--- src/rtl/pipe_skid_reg.sv ---
// Pipeline-stage register with valid/ready handshake, one-entry skid buffer,
// synchronous flush and a saturating stall-cycle counter.
module pipe_skid_reg #(
    parameter int WIDTH       = 71,
    parameter bit ZERO_BUBBLE = 1'b1,
    parameter int CNT_W       = 16
) (
    input  logic             clk,
    input  logic             rst,
    input  logic             in_valid,
    input  logic [WIDTH-1:0] in_data,
    output logic             in_ready,
    output logic             out_valid,
    output logic [WIDTH-1:0] out_data,
    input  logic             out_ready,
    input  logic             flush,
    output logic [1:0]       occupancy,
    output logic [CNT_W-1:0] stall_cycles
);

    localparam logic [CNT_W-1:0] CNT_ONE = CNT_W'(1);
    localparam logic [CNT_W-1:0] CNT_MAX = {CNT_W{1'b1}};

    logic             main_valid_q, main_valid_d;
    logic             skid_valid_q, skid_valid_d;
    logic [WIDTH-1:0] main_q, main_d;
    logic [WIDTH-1:0] skid_q, skid_d;
    logic [CNT_W-1:0] stall_q, stall_d;
    logic             accept_s;
    logic             consume_s;

    // State register: valid bits and counter carry reset, payloads do not.
    always_ff @(posedge clk) begin
        if (rst) begin
            main_valid_q <= 1'b0;
            skid_valid_q <= 1'b0;
            stall_q      <= {CNT_W{1'b0}};
        end else begin
            main_valid_q <= main_valid_d;
            skid_valid_q <= skid_valid_d;
            stall_q      <= stall_d;
        end
    end

    // Payload registers.
    always_ff @(posedge clk) begin
        main_q <= main_d;
        skid_q <= skid_d;
    end

    // Next-state logic; the (main,skid) valid pair is the state encoding.
    always_comb begin
        accept_s     = in_valid & ~skid_valid_q;
        consume_s    = main_valid_q & out_ready;
        main_valid_d = main_valid_q;
        skid_valid_d = skid_valid_q;
        main_d       = main_q;
        skid_d       = skid_q;
        if (main_valid_q && !out_ready && (stall_q != CNT_MAX)) begin
            stall_d = stall_q + CNT_ONE;
        end else begin
            stall_d = stall_q;
        end
        if (flush) begin
            main_valid_d = 1'b0;
            skid_valid_d = 1'b0;
        end else begin
            case ({main_valid_q, skid_valid_q})
                2'b00: begin
                    if (accept_s) begin
                        main_d       = in_data;
                        main_valid_d = 1'b1;
                    end else begin
                        main_valid_d = 1'b0;
                    end
                end
                2'b10: begin
                    if (consume_s && accept_s) begin
                        main_d = in_data;
                    end else if (consume_s) begin
                        main_valid_d = 1'b0;
                    end else if (accept_s) begin
                        skid_d       = in_data;
                        skid_valid_d = 1'b1;
                    end else begin
                        main_valid_d = 1'b1;
                    end
                end
                2'b11: begin
                    if (consume_s) begin
                        main_d       = skid_q;
                        skid_valid_d = 1'b0;
                    end else begin
                        skid_valid_d = 1'b1;
                    end
                end
                default: begin
                    // Illegal (0,1) pair: recover to EMPTY.
                    main_valid_d = 1'b0;
                    skid_valid_d = 1'b0;
                end
            endcase
        end
    end

    // Outputs depend only on registered state; no path from out_ready.
    always_comb begin
        in_ready     = ~skid_valid_q;
        out_valid    = main_valid_q;
        occupancy    = {1'b0, main_valid_q} + {1'b0, skid_valid_q};
        stall_cycles = stall_q;
        if (ZERO_BUBBLE && !main_valid_q) begin
            out_data = {WIDTH{1'b0}};
        end else begin
            out_data = main_q;
        end
    end

endmodule

--- config.mk ---
export PLATFORM = ihp-sg13g2
export DESIGN_NAME = pipe_skid_reg
export DESIGN_NICKNAME = d
export VERILOG_FILES = /design/src/rtl/pipe_skid_reg.sv
export SDC_FILE = /design/constraint.sdc
export NUM_CORES = 1
export LEC_CHECK = 0
export BUFFER_PORTS_ARGS = -buffer_cell sg13g2_buf_2
export CAP_MARGIN = 20
export CORE_MARGIN = 22
export CORE_UTILIZATION = 32
export CTS_CLUSTER_SIZE = 4
export DETAILED_ROUTE_END_ITERATION = 8
export MAX_ROUTING_LAYER = Metal4
export PLACE_DENSITY = 0.58
export SYNTH_ARGS = -nofsm -noshare
export SYNTH_HDL_FRONTEND = slang
export SYNTH_SLANG_ARGS = --single-unit
--- constraint.sdc ---
create_clock -name clk -period 2.67 [get_ports clk]
set_clock_uncertainty 0.05 [all_clocks]
set_input_delay 0.534 -clock clk [delete_from_list [all_inputs] [get_ports clk]]
set_output_delay 0.534 -clock clk [all_outputs]
set_load 0.005 [all_outputs]
=== Word level (Yosys, flattened, before mapping) ===
Cells that the tools add are included.

* Flip-flop bits (word level): 160
* Bits of input ports: 76
* Word-level logic and storage cells: 51

* Add/sub/neg operators: 2
* Equality and inequality tests: 10
* Muxes and demuxes: 15
* Bitwise operators: 8
* Reduce and logical (&&, ||, !) cells: 11

{| class="wikitable"
|+ Operator list
! kind !! count
|-
| 2-to-1 mux 71 bit || 4
|-
| one-hot mux 71 bit (3 select lines) || 1
|-
| adder 16 x 1 -> 16 bit, second input constant || 1
|-
| != test 16 bit, second input constant || 1
|-
| != test 2 bit, second input constant || 6
|-
| AND reduction 5 bit || 2
|-
| 2-to-1 mux 1 bit || 8
|-
| inverter 1 bit || 6
|-
| one-hot mux 1 bit (3 select lines) || 2
|-
| equality test 2 bit, second input constant || 2
|-
| AND reduction 4 bit || 1
|-
| logical AND 1 bit || 3
|-
| != test 3 bit, second input constant || 1
|-
| AND reduction 3 bit || 1
|-
| nonzero test 3 bit || 1
|-
| adder 1 x 1 -> 2 bit || 1
|-
| AND 1 bit || 2
|-
| zero test 2 bit || 1
|-
| OR reduction 2 bit || 1
|-
| zero test 1 bit || 1
|}

=== Depth between registers and ports, before layout ===
Gate-level depths: netlist (run 1).

* Depth in word-level cells: 6
* Depth in mapped cells: 8
* Depth with buffers taken out: 5

=== Worst setup path before layout (run 1) ===
OpenSTA, ideal clock, no wires.

* Path kind: input to register
* Start: input port out_ready
* End: register skid_q[0]
* Library setup time: 0.122 ns
* Arrival: 1.193 ns
* Required time: 2.498 ns
* Setup slack: 1.305 ns
* Stages: 5
* Path buffers: 2
* Path through: nand2b_2 nor4_1 buf_2 buf_4 mux2_1

* Longest elaborated chain between the ends: 4
* Elaborated cells on any way between the ends: 5
* Those cells by class: bitwise: 3; reduce/logical: 2

{| class="wikitable"
|+ RTL lines
! item !! line !! source
|-
| from (decl) || 15 || <nowiki>input logic out_ready,</nowiki>
|-
| AND 1 bit * || 54 || <nowiki>consume_s = main_valid_q & out_ready;</nowiki>
|-
| logical AND 1 bit || 78 || <nowiki>if (consume_s && accept_s) begin</nowiki>
|-
| inverter 1 bit (no source line) || -- ||
|-
| AND reduction 5 bit (no source line) * || -- ||
|-
| to (signal assigned) || 48 || <nowiki>skid_q <= skid_d;</nowiki>
|-
| to (decl) || 27 || <nowiki>logic [WIDTH-1:0] skid_q, skid_d;</nowiki>
|}

Every way passes the cells marked *; elsewhere a longest branch is shown, timed or not.
A chain may end at the register's enable or synchronous reset.

=== Worst setup path after layout (run 1) ===
* Start: register main_valid_q (netlist: out_valid)
* End: output port out_data[67]

* Longest elaborated chain between the ends: 1

{| class="wikitable"
|+ RTL lines
! item !! line !! source
|-
| from (decl) || 24 || <nowiki>logic main_valid_q, main_valid_d;</nowiki>
|-
| from (signal assigned) || 39 || <nowiki>main_valid_q <= main_valid_d;</nowiki>
|-
| 2-to-1 mux 71 bit || 112 || <nowiki>if (ZERO_BUBBLE && !main_valid_q) begin</nowiki>
|-
| to (decl) || 14 || <nowiki>output logic [WIDTH-1:0] out_data,</nowiki>
|}

No other way between the ends.

==> results of run 1 <==
[layout by cell type, fill, tap and decap left out, drive strengths merged]
master / count
or2: 1
nor2b: 6
dfrbpq: 160
and3: 3
xor2: 1
buf: 291
a22oi: 1
a21o: 1
a221oi: 1
nand4: 7
and4: 8
nand2b: 2
nor3: 11
mux2: 74
or3: 1
nor4: 4
nand3b: 2
tiehi: 160
o21ai: 4
nand3: 3
nor2: 78
and2: 146
inv: 8
a21oi: 153
nand2: 5
[layout make-up]
class | count | area [sq um]
Tie cell | 160 | 1161
Sequential cell | 160 | 7838
Timing Repair Buffer | 242 | 2090
Clock buffer | 49 | 1504
Multi-Input combinational cell | 512 | 5305
Fill cell | 2591 | 24280
Inverter | 8 | 45.36
[through the flow]
stage               worst slack, ns  utilization, %  hold WS [ns]  total power [mW]
global placement             0.8042           38.91        0.2413             4.199
CTS                          0.4778           42.49        0.2538             6.839
global route                 0.3426           42.49        0.2466             7.023
finish                       0.5448           42.49        0.2501             6.775
floorplan                     1.305               -        0.2302             4.034
detailed placement           0.7727           38.93        0.2418             4.208
[layer usage]
| layer | wire length, microns | track usage, % |
|---|---|---|
| Metal4 | 52 | 0 |
| Metal3 | 13930 | 10.89 |
| Metal5 | 0 | - |
| Metal2 | 13900 | 13.12 |
[where the power goes]
group          total (mW)  switching, mW  internal (mW)
clock network        2.59          0.817           1.78
logic               0.403          0.177          0.226
registers            3.78          0.110           3.67
[tightest hold or removal path: stages (launching register included)]
cell and delay (ns):
sg13g2_dfrbpq_1 0.17, sg13g2_nor2_1 0.06, sg13g2_a21oi_1 0.04
[flip-flops by register name, indices dropped and copies added, names as in the netlist]
| register | count |
|---|---|
| main_q | 71 |
| skid_q | 71 |
| stall_cycles | 16 |
| out_valid | 1 |
| skid_valid_q | 1 |
[cell families (layout without fill, tap and decap cells)]
| kind of cell | Yosys count | after routing | synth area share (%) |
|---|---|---|---|
| AO/OA/AOI/OAI | 160 | 160 | 10.64 |
| XOR/XNOR | 1 | 1 | 0.1057 |
| AND/OR/NAND/NOR | 277 | 277 | 18.09 |
| multiplexers | 74 | 74 | 9.773 |
| flip-flops | 160 | 160 | 57.05 |
| other | 1 | 160 | 0.05283 |
| buffers and inverters | 60 | 299 | 4.279 |
[final timing paths]
path                       end  slack, ns
setup reg to reg    skid_q[66]       0.97
setup / recovery  out_data[67]       0.54
hold / removal      main_q[14]       0.25
hold reg to reg     main_q[14]       0.25
==> flow_summary.rst, run 1 <==
.. list-table::
   :header-rows: 1

   * - Metric
     - Value
   * - Run status
     - finished with violations
   * - Violations in the final reports
     - max-fanout violations
   * - Fraction of the yosys area taken by sequential cells
     - between 50 and 60%
   * - Setup CP Type
     - flip-flop to output pin
   * - Insertion delay to the later sink of the worst-skew pair
     - around 0.37 ns
   * - R2r startpoint
     - out_valid
   * - Full die area
     - between 60000 and 70000 sq um
   * - Count of hold-fix buffers inserted at cts
     - 0
   * - Horizontal die dimension
     - ~250 microns
   * - Sum of routed wire length over all layers
     - approximately 28000 microns
   * - Cell type of the slowest stage on the worst timing path
     - sg13g2_dfrbpq_1
   * - Effective utilization at floorplan
     - ~33%
   * - Maximum number of pins on one net before global-route repair
     - 17
   * - Detailed Place HPWL
     - 21980 microns
   * - Count of buffers inserted at the top-level ports
     - approximately 170
   * - Max-slew violations
     - 0
   * - Peak fanout along the critical path
     - 8
   * - Overflow left after global routing
     - 0
   * - Antenna Diode Count
     - 0
   * - Cell depth of the worst setup path
     - 6
   * - Master cell of the clock root buffer
     - sg13g2_buf_8
   * - Worst Reg-to-Reg Cells
     - 7
   * - Tmin final
     - ~2.1 ns
   * - Number of synthesized register bits
     - 160
   * - Max H-tree Level
     - 5
   * - Clock Sinks
     - 160
   * - Delay contributed by the slowest stage of the critical path
     - between 0.2 and 0.3 ns
   * - Number of vias per cell
     - 5.131
   * - Final setup violation count
     - 0
   * - Wire length of the first global-routing pass
     - approximately 43000 microns
   * - Final cell area excluding filler cells
     - 17940 sq um
   * - Unrepaired setup endpoints after global routing
     - false
   * - Router iterations before antenna repair
     - 4
   * - Setup_tns
     - 0 ns
   * - Number of buffers inserted during clock tree synthesis
     - 49
   * - Worst hold path class
     - flip-flop to flip-flop
   * - Biggest area consumer among synthesized cells
     - sg13g2_dfrbpq_1
   * - Total via count in the routed design
     - 5803
   * - Number of resized instances in the post-cts repair step
     - 0
   * - Finished Layout Cells
     - about 1100
   * - Wire length per cell
     - around 25 microns
   * - Share of final-layout standard cells stronger than drive strength 1
     - between 20% and 30%
   * - Fmax
     - ~470 MHz
   * - Arrival time worst endpoint
     - between 1.5 and 2 ns
   * - Most frequent cell after synthesis
     - sg13g2_dfrbpq_1
   * - Power per standard cell area
     - between 300 and 400 nW/um^2
   * - Floorplan die height
     - 251.2 microns
   * - Mapped Area
     - ~14000 sq um
   * - Leakage power of the design
     - around 1600 nW
   * - Startpoint of the most critical hold path
     - main_q[14]
   * - Syn. warnings
     - 1
   * - Area of placed instances
     - 16440 sq um
   * - Ordered list of cells on the worst path
     - buf_1, buf_1, buf_1, buf_1, and2_1, buf_2
   * - Syn-to-layout area delta
     - 30.61%
   * - Combined global-route utilization of all metal layers
     - under 10%
   * - Clock Path Buffers
     - 3
   * - Final estimated routing congestion in global placement
     - between 0.6 and 0.7
   * - Cell seen most often among critical-path stages
     - sg13g2_buf_1
   * - Category of cells accounting for the largest share of critical-path delay
     - buffers and inverters
   * - Critical path startpoint category
     - flip-flop
   * - Number of global-route vias before repair
     - roughly 6500
   * - Number of distinct library cells after synthesis
     - 35
   * - Clock slew at reported path FFs
     - 0.03 ns
   * - Worst setup path start
     - out_valid
   * - Transition time at the pin with the least slew margin
     - between 0.2 and 0.3 ns
   * - Post-route DRC
     - 0
   * - Total Nets Final
     - approximately 1200
   * - Syn Area/Cell
     - ~19 sq um
   * - WP data required
     - approximately 2.1 ns
   * - Number of top-level pins
     - 167
   * - Worst IR Drop VDD
     - between 0.003 and 0.004 V
   * - Synthesized netlist cell count
     - approximately 730
   * - Most used DFF post-synth
     - sg13g2_dfrbpq_1
   * - Share of the synthesized area in the top cell type
     - 57.05%
   * - Antenna viol nets, final
     - 0
   * - Tapcells
     - 0
   * - Count of cells along the worst hold path
     - 2
   * - Number of buffers inserted to repair setup after CTS
     - 0
   * - TritonCTS clock tree
     - built
   * - Slew headroom
     - a little under 90%
   * - Cell Rows
     - 54
   * - Number of max-fanout violations in the final report
     - 1
   * - Area of the core
     - roughly 42000 sq um
   * - Leading post-synthesis cells by instance count
     - sg13g2_dfrbpq_1, sg13g2_a21oi_1, sg13g2_and2_1
   * - Iteration-0 DRC count of the detailed router
     - 169
   * - Initial antenna violation count
     - 0
   * - Biggest area contributors in the synthesized netlist
     - sg13g2_dfrbpq_1, sg13g2_a21oi_1, sg13g2_mux2_1
   * - Cell count after placement
     - between 1000 and 1500
   * - Maximum capacitance violations
     - 0
   * - Buf+Inv Stages, Crit Path
     - 5
   * - Final count of hold timing violations
     - 0
   * - Share of the clock period used by the worst path
     - roughly four fifths
   * - Critical path endpoint category
     - output pin
Power figures use the tool's default switching activity.
==> run 2: changes to the inputs <==
--- a/config.mk
+++ b/config.mk
@@ -12,7 +12,7 @@
 export CTS_CLUSTER_SIZE = 4
 export DETAILED_ROUTE_END_ITERATION = 8
 export MAX_ROUTING_LAYER = Metal4
-export PLACE_DENSITY = 0.58
+export PLACE_DENSITY = 0.6
 export SYNTH_ARGS = -nofsm -noshare
 export SYNTH_HDL_FRONTEND = slang
 export SYNTH_SLANG_ARGS = --single-unit
==> constraint.sdc (replaced) <==
create_clock -name clk -period 1.7 [get_ports clk]
set_clock_uncertainty 0.05 [all_clocks]
set_input_delay 0.34 -clock clk [delete_from_list [all_inputs] [get_ports clk]]
set_output_delay 0.34 -clock clk [all_outputs]
set_load 0.005 [all_outputs]
==> run 2 against run 1 <==
Net effect: the flow still finishes with violations (max-fanout violations); via count fell by 0.60%; clock power rose by 56%; power rose by 57%; first-iteration DRC count rose by 22%; largest cell class unchanged; highest routed layer unchanged.
==> flow_summary.rst, run 2 (synthesis gave the netlist of run 1 again) <==
.. list-table::
   :header-rows: 1

   * - Metric
     - Value
   * - Insertion delay to the later sink of the worst-skew pair
     - roughly 0.37 ns
   * - Final count of hold timing violations
     - 0
   * - Full die area
     - approximately 63000 sq um
   * - Cell type of the slowest stage on the worst timing path
     - sg13g2_dfrbpq_2
   * - Overflow left after global routing
     - 0
   * - Master cell of the clock root buffer
     - sg13g2_buf_8
   * - Total internal power
     - 8.912 mW
   * - Sequential Power Share
     - between 50 and 60%
   * - Fmax
     - around 640 MHz
   * - Final setup violation count
     - 0
   * - Number of top-level pins
     - around 170
   * - Smallest hold slack
     - 0.08421 ns
   * - Post-route DRC
     - 0
   * - Setup CP Type
     - flip-flop to output pin
   * - Number of buffers inserted during clock tree synthesis
     - roughly 50
   * - Ordered list of cells on the worst path
     - buf_4, buf_2, buf_4, and2_1, buf_2
   * - Layout filler cell count
     - 2609
   * - Buf+Inv Stages, Crit Path
     - 4
   * - Total via count in the routed design
     - 5768
   * - Maximum capacitance violations
     - 0
   * - Worst IR Drop VDD
     - approximately 0.0050 V
   * - Router iterations before antenna repair
     - 4
   * - Leakage power of the design
     - 1604 nW
   * - Effective utilization at floorplan
     - about a third
   * - Cell Rows
     - 54
   * - Wire length of the first global-routing pass
     - about 42000 microns
   * - Clock Path Buffers
     - 3
   * - Final estimated routing congestion in global placement
     - between 0.6 and 0.7
   * - Combined global-route utilization of all metal layers
     - between 8 and 9%
   * - Initial antenna violation count
     - 0
   * - Area of the core
     - between 40000 and 50000 sq um
   * - Sum of routed wire length over all layers
     - around 27000 microns
   * - Delay contributed by the slowest stage of the critical path
     - 0.26 ns
   * - Metal2 Routed Length
     - around 14000 microns
   * - Iteration-0 DRC count of the detailed router
     - a little over 200
   * - Most common cell after layout, fill and taps aside
     - sg13g2_buf_2
   * - Horizontal die dimension
     - around 250 microns
   * - Max-slew violations
     - 0
   * - Number of max-fanout violations in the final report
     - 1
   * - Tmin final
     - 1.563 ns
   * - Post-Place Worst Slack
     - a little under 0.1 ns
   * - Max H-tree Level
     - 5
   * - Critical path startpoint category
     - flip-flop
   * - Worst setup margin
     - approximately 0.14 ns
   * - Number of global-route vias before repair
     - 6346
   * - Share of final-layout standard cells stronger than drive strength 1
     - 22.21%
   * - Run status
     - finished with violations
   * - Arrival time worst endpoint
     - 1.17 ns
   * - Peak fanout along the critical path
     - 8
   * - Count of buffers inserted at the top-level ports
     - approximately 170
   * - Transition time at the pin with the least slew margin
     - approximately 0.32 ns
   * - Commonest cells after routing, fill and taps aside
     - sg13g2_buf_2, sg13g2_tiehi, sg13g2_dfrbpq_1
   * - Sw frac
     - 16.11%
   * - Violations in the final reports
     - max-fanout violations
   * - Clock Power Share
     - a little under two fifths
   * - Worst hold path class
     - primary input to flip-flop
   * - Setup_tns
     - 0 ns
   * - Syn-to-layout area delta
     - 32.18%
   * - Antenna Diode Count
     - 0
   * - Area of combinational cells with multiple inputs
     - about 5300 sq um
   * - Unrepaired setup endpoints after global routing
     - true
   * - Detailed Place HPWL
     - around 22000 microns
   * - Power per standard cell area
     - 585.1 nW/um^2
   * - Maximum number of pins on one net before global-route repair
     - 17
   * - WP data required
     - between 1 and 1.5 ns
   * - Tapcells
     - 0
   * - Combinational group share of total power
     - roughly 6.0%
   * - Category of cells accounting for the largest share of critical-path delay
     - buffers and inverters
   * - Critical path endpoint category
     - output pin
   * - Wire length per cell
     - between 20 and 25 microns
   * - Clock Sinks
     - 160
   * - P_sw
     - about 1.7 mW
   * - Number of vias per cell
     - between 5 and 6
   * - Total Nets Final
     - about 1200
   * - TritonCTS clock tree
     - built
   * - Floorplan die height
     - 251.2 microns
   * - Metal3 wire len
     - roughly 13000 microns
   * - Clock slew at reported path FFs
     - around 0.030 ns
   * - Metal4 Routed Length
     - approximately 90 microns
   * - Share of the clock period used by the worst path
     - 91.97%
   * - FF/Latch Area
     - a little under 8000 sq um
   * - Slew headroom
     - between 80% and 90%
   * - Antenna viol nets, final
     - 0
## run 2: changes by cell type in the layout (fill, tap and decap cells not counted), sizes merged
cell / previous run / this run
buf: 291 / 308
## run 2: through the flow
stage	instances	power [mW]	util, %	cell area, sq um
3_5_place_dp	1097	6.617	39.32	16610
6_report	1148	10.63	43.01	18160
3_3_place_gp	1095	6.601	39.29	16590
5_1_grt	1148	11.01	43.01	18160
4_1_cts	1146	10.72	42.92	18130
2_1_floorplan	892	6.336	-	14890
## run 2: area by class of cell
cell class	instances	area share (%)
repair buffers	259	12.67
clock buffers	49	8.283
tie cells	160	6.394
flip-flops and latches	160	43.17
multi-input cells	512	29.23
inverters	8	0.2498
## run 2: path summary, 6_finish.rpt
check             slack (ns)  depth (start not counted)     endpoint       start
hold / removal          0.08                          2    out_valid       flush
setup / recovery        0.14                          5  out_data[7]   out_valid
setup reg to reg        0.25                          7   skid_q[51]   out_valid
hold reg to reg         0.25                          2   main_q[33]  main_q[33]
## run 2: routing by layer
metal	track usage, %	share of wire, %	vias up
Metal1	-	-	3295
Metal2	13.25	52	2453
Metal3	10.24	48	20
Metal4	0	0.33	0
Metal5	-	0	-
## run 2: power groups by stage
stage	Sequential, mW	Combinational (mW)	Clock [mW]
global placement	5.98	0.622	0
finish	5.94	0.636	4.05
global route	5.99	0.725	4.30
detailed placement	5.98	0.632	0
floorplan	5.91	0.425	0
CTS	5.95	0.642	4.13
## run 2: what timing repair did
item | 4_1_cts | 5_1_grt
pin swaps | 0 | 0
setup endpoints to repair | 30 | 24
setup buffers | 0 | 2
resized for setup | 8 | 5
hold buffers | 0 | 0
==> run 3: changes to the inputs <==
--- a/config.mk
+++ b/config.mk
@@ -12,7 +12,6 @@
 export CTS_CLUSTER_SIZE = 4
 export DETAILED_ROUTE_END_ITERATION = 8
 export MAX_ROUTING_LAYER = Metal4
-export PLACE_DENSITY = 0.6
 export SYNTH_ARGS = -nofsm -noshare
 export SYNTH_HDL_FRONTEND = slang
 export SYNTH_SLANG_ARGS = --single-unit
==> run 3 against run 2 <==
Net effect: the flow still finishes with violations (max-fanout violations); register-to-register slack got worse by 0.06 ns; design area barely moved; clock power barely moved; sequential share of layout area barely moved; hold slack improved by 0.0016 ns; critical path depth did not move; cell count did not move; die area did not move; utilization barely moved; global-route usage barely moved; critical path type unchanged; critical endpoint is now out_data[55].
==> flow_summary.rst, run 3 (synthesis gave the netlist of run 1 again) <==
.. list-table::
   :header-rows: 1

   * - Metric
     - Value
   * - Reg-to-reg endpoint
     - skid_q[25]
   * - TritonCTS clock tree
     - built
   * - WP data required
     - between 1 and 1.5 ns
   * - Buf+Inv Stages, Crit Path
     - 4
   * - Peak fanout along the critical path
     - 8
   * - Commonest cells after routing, fill and taps aside
     - sg13g2_buf_2, sg13g2_tiehi, sg13g2_dfrbpq_1
   * - Antenna viol nets, final
     - 0
   * - Startpoint of the most critical hold path
     - rst
   * - Max-slew violations
     - 0
   * - Full die area
     - around 63000 sq um
   * - Sequential Power Share
     - a little under three fifths
   * - Maximum number of pins on one net before global-route repair
     - 17
   * - Number of buffers inserted during clock tree synthesis
     - slightly below 50
   * - Unrepaired setup endpoints after global routing
     - false
   * - Final core utilization
     - a little over two fifths
   * - Floorplan die height
     - between 200 and 300 microns
   * - Critical path endpoint category
     - output pin
   * - Critical path startpoint category
     - flip-flop
   * - Clock Sinks
     - 160
   * - Total via count in the routed design
     - 5794
   * - Count of hold-fix buffers inserted at cts
     - 0
   * - Worst IR Drop VDD
     - 0.01162 V
   * - Antenna Diode Count
     - 0
   * - Syn-to-layout area delta
     - 32.28%
   * - Total Nets Final
     - ~1200
   * - Initial antenna violation count
     - 0
   * - Setup CP Type
     - flip-flop to output pin
   * - Reg-to-reg slack, setup
     - approximately 0.19 ns
   * - Final count of hold timing violations
     - 0
   * - Detailed Place HPWL
     - about 22000 microns
   * - Category of cells accounting for the largest share of critical-path delay
     - buffers and inverters
   * - Combinational group share of total power
     - 6.0%
   * - Area of the core
     - 42230 sq um
   * - Arrival time worst endpoint
     - 1.14 ns
   * - Insertion delay to the later sink of the worst-skew pair
     - ~0.37 ns
   * - Count of buffers inserted at the top-level ports
     - between 150 and 200
   * - Worst Reg-to-Reg Cells
     - 5
   * - P_sw
     - between 1.5 and 2 mW
   * - Wire length per cell
     - 23.86 microns
   * - R2r startpoint
     - out_valid
   * - Clock slew at reported path FFs
     - ~0.03 ns
   * - Cell depth of the worst setup path
     - 5
   * - Master cell of the clock root buffer
     - sg13g2_buf_8
   * - Maximum capacitance violations
     - 0
   * - Number of max-fanout violations in the final report
     - 1
   * - Clock Power Share
     - about two fifths
   * - Transition time at the pin with the least slew margin
     - ~0.42 ns
   * - Violations in the final reports
     - max-fanout violations
   * - Effective utilization at floorplan
     - roughly a third
   * - Tmin final
     - between 1.5 and 2 ns
   * - Total internal power
     - between 8 and 9 mW
   * - Number of buffers inserted to repair setup after CTS
     - 0
   * - Horizontal die dimension
     - 251.2 microns
   * - Final estimated routing congestion in global placement
     - around 0.65
   * - Share of final-layout standard cells stronger than drive strength 1
     - a little over a fifth
   * - Worst setup margin
     - 0.1668 ns
   * - Layout filler cell count
     - around 2600
   * - Wire length of the first global-routing pass
     - ~42000 microns
   * - Setup_tns
     - 0 ns
   * - Area of combinational cells with multiple inputs
     - between 5000 and 6000 sq um
   * - Number of global-route vias before repair
     - between 6000 and 7000
   * - Sum of routed wire length over all layers
     - about 27000 microns
   * - Share of the clock period used by the worst path
     - 90.19%
   * - Cell seen most often among critical-path stages
     - sg13g2_buf_2
   * - Slew headroom
     - between 80 and 90%
   * - FF/Latch Area
     - about 8000 sq um
   * - Number of top-level pins
     - approximately 170
   * - Ordered list of cells on the worst path
     - buf_2, buf_2, buf_2, and2_1, buf_2
   * - Router iterations before antenna repair
     - 4
   * - Power per standard cell area
     - 585.3 nW/um^2
   * - Hold endpoint
     - stall_cycles[8]
   * - Clock Path Buffers
     - 3
   * - Delay contributed by the slowest stage of the critical path
     - between 0.2 and 0.25 ns
   * - Post-route DRC
     - 0
   * - Tapcells
     - 0
   * - Final setup violation count
     - 0
   * - Leakage power of the design
     - approximately 1600 nW
   * - Post-Place Worst Slack
     - -0.05925 ns
   * - Count of cells along the worst hold path
     - 2
   * - Worst hold path class
     - primary input to flip-flop
   * - Iteration-0 DRC count of the detailed router
     - 177
   * - Max H-tree Level
     - 5
   * - Overflow left after global routing
     - 0
   * - Most common cell after layout, fill and taps aside
     - sg13g2_buf_2
   * - Sw frac
     - between 10% and 20%
   * - Cell Rows
     - 54
   * - Fmax
     - 652.2 MHz
   * - Cell type of the slowest stage on the worst timing path
     - sg13g2_dfrbpq_2
   * - Combined global-route utilization of all metal layers
     - 8.060%
   * - Run status
     - finished with violations
   * - Number of vias per cell
     - roughly 5
   * - Number of resized instances in the post-cts repair step
     - 7
==> run 3: worst max-delay path by stage <==
| stage | start | end |
|---|---|---|
| 2_1_floorplan | out_ready | skid_q[0] |
| 3_3_place_gp | out_ready | skid_q[25] |
| 3_5_place_dp | out_ready | skid_q[29] |
| 4_1_cts | out_valid | out_data[7] |
| 5_1_grt | out_valid | out_data[7] |
| 6_report | out_valid | out_data[55] |
==> run 3: power by group through the flow <==
| stage | clock network [mW] | logic (mW) | registers (mW) |
|---|---|---|---|
| CTS | 4.14 | 0.647 | 5.95 |
| global placement | 0 | 0.622 | 5.98 |
| detailed placement | 0 | 0.637 | 5.99 |
| global route | 4.31 | 0.730 | 5.99 |
| floorplan | 0 | 0.425 | 5.91 |
| finish | 4.05 | 0.642 | 5.94 |
==> run 3: area by class of cell <==
type                            count  area share, %
Clock buffer                       49          8.277
Inverter                            8         0.2496
Tie cell                          160          6.390
Sequential cell                   160          43.14
Timing Repair Buffer              259          12.75
Multi-Input combinational cell    512          29.19
==> run 3: through the flow <==
stage / hold WS (ns) / std cells / power, mW / area [sq um]
finish: 0.08582 / 1148 / 10.64 / 18170
global route: 0.06038 / 1148 / 11.03 / 18170
CTS: 0.06329 / 1148 / 10.74 / 18160
detailed placement: 0.2418 / 1099 / 6.623 / 16640
global placement: 0.2419 / 1098 / 6.602 / 16640
floorplan: 0.2302 / 892 / 6.336 / 14890
==> run 3: metal layers <==
| metal | share of wire [%] | up-vias | wire length (microns) | GRT usage, % |
|---|---|---|---|---|
| Metal1 | - | 3296 | - | - |
| Metal2 | 53 | 2471 | 14550 | 13.52 |
| Metal5 | 0 | - | 0 | - |
| Metal3 | 47 | 27 | 12770 | 10.09 |
| Metal4 | 0.27 | 0 | 75 | 0 |
==> run 3: worst register-to-register path: cells and delay by family, from the launching register on <==
family,cells,stage delay [ns]
DFF,1,0.22
muxes,1,0.21
buffers and inverters,2,0.47
and+or+nand+nor,2,0.44
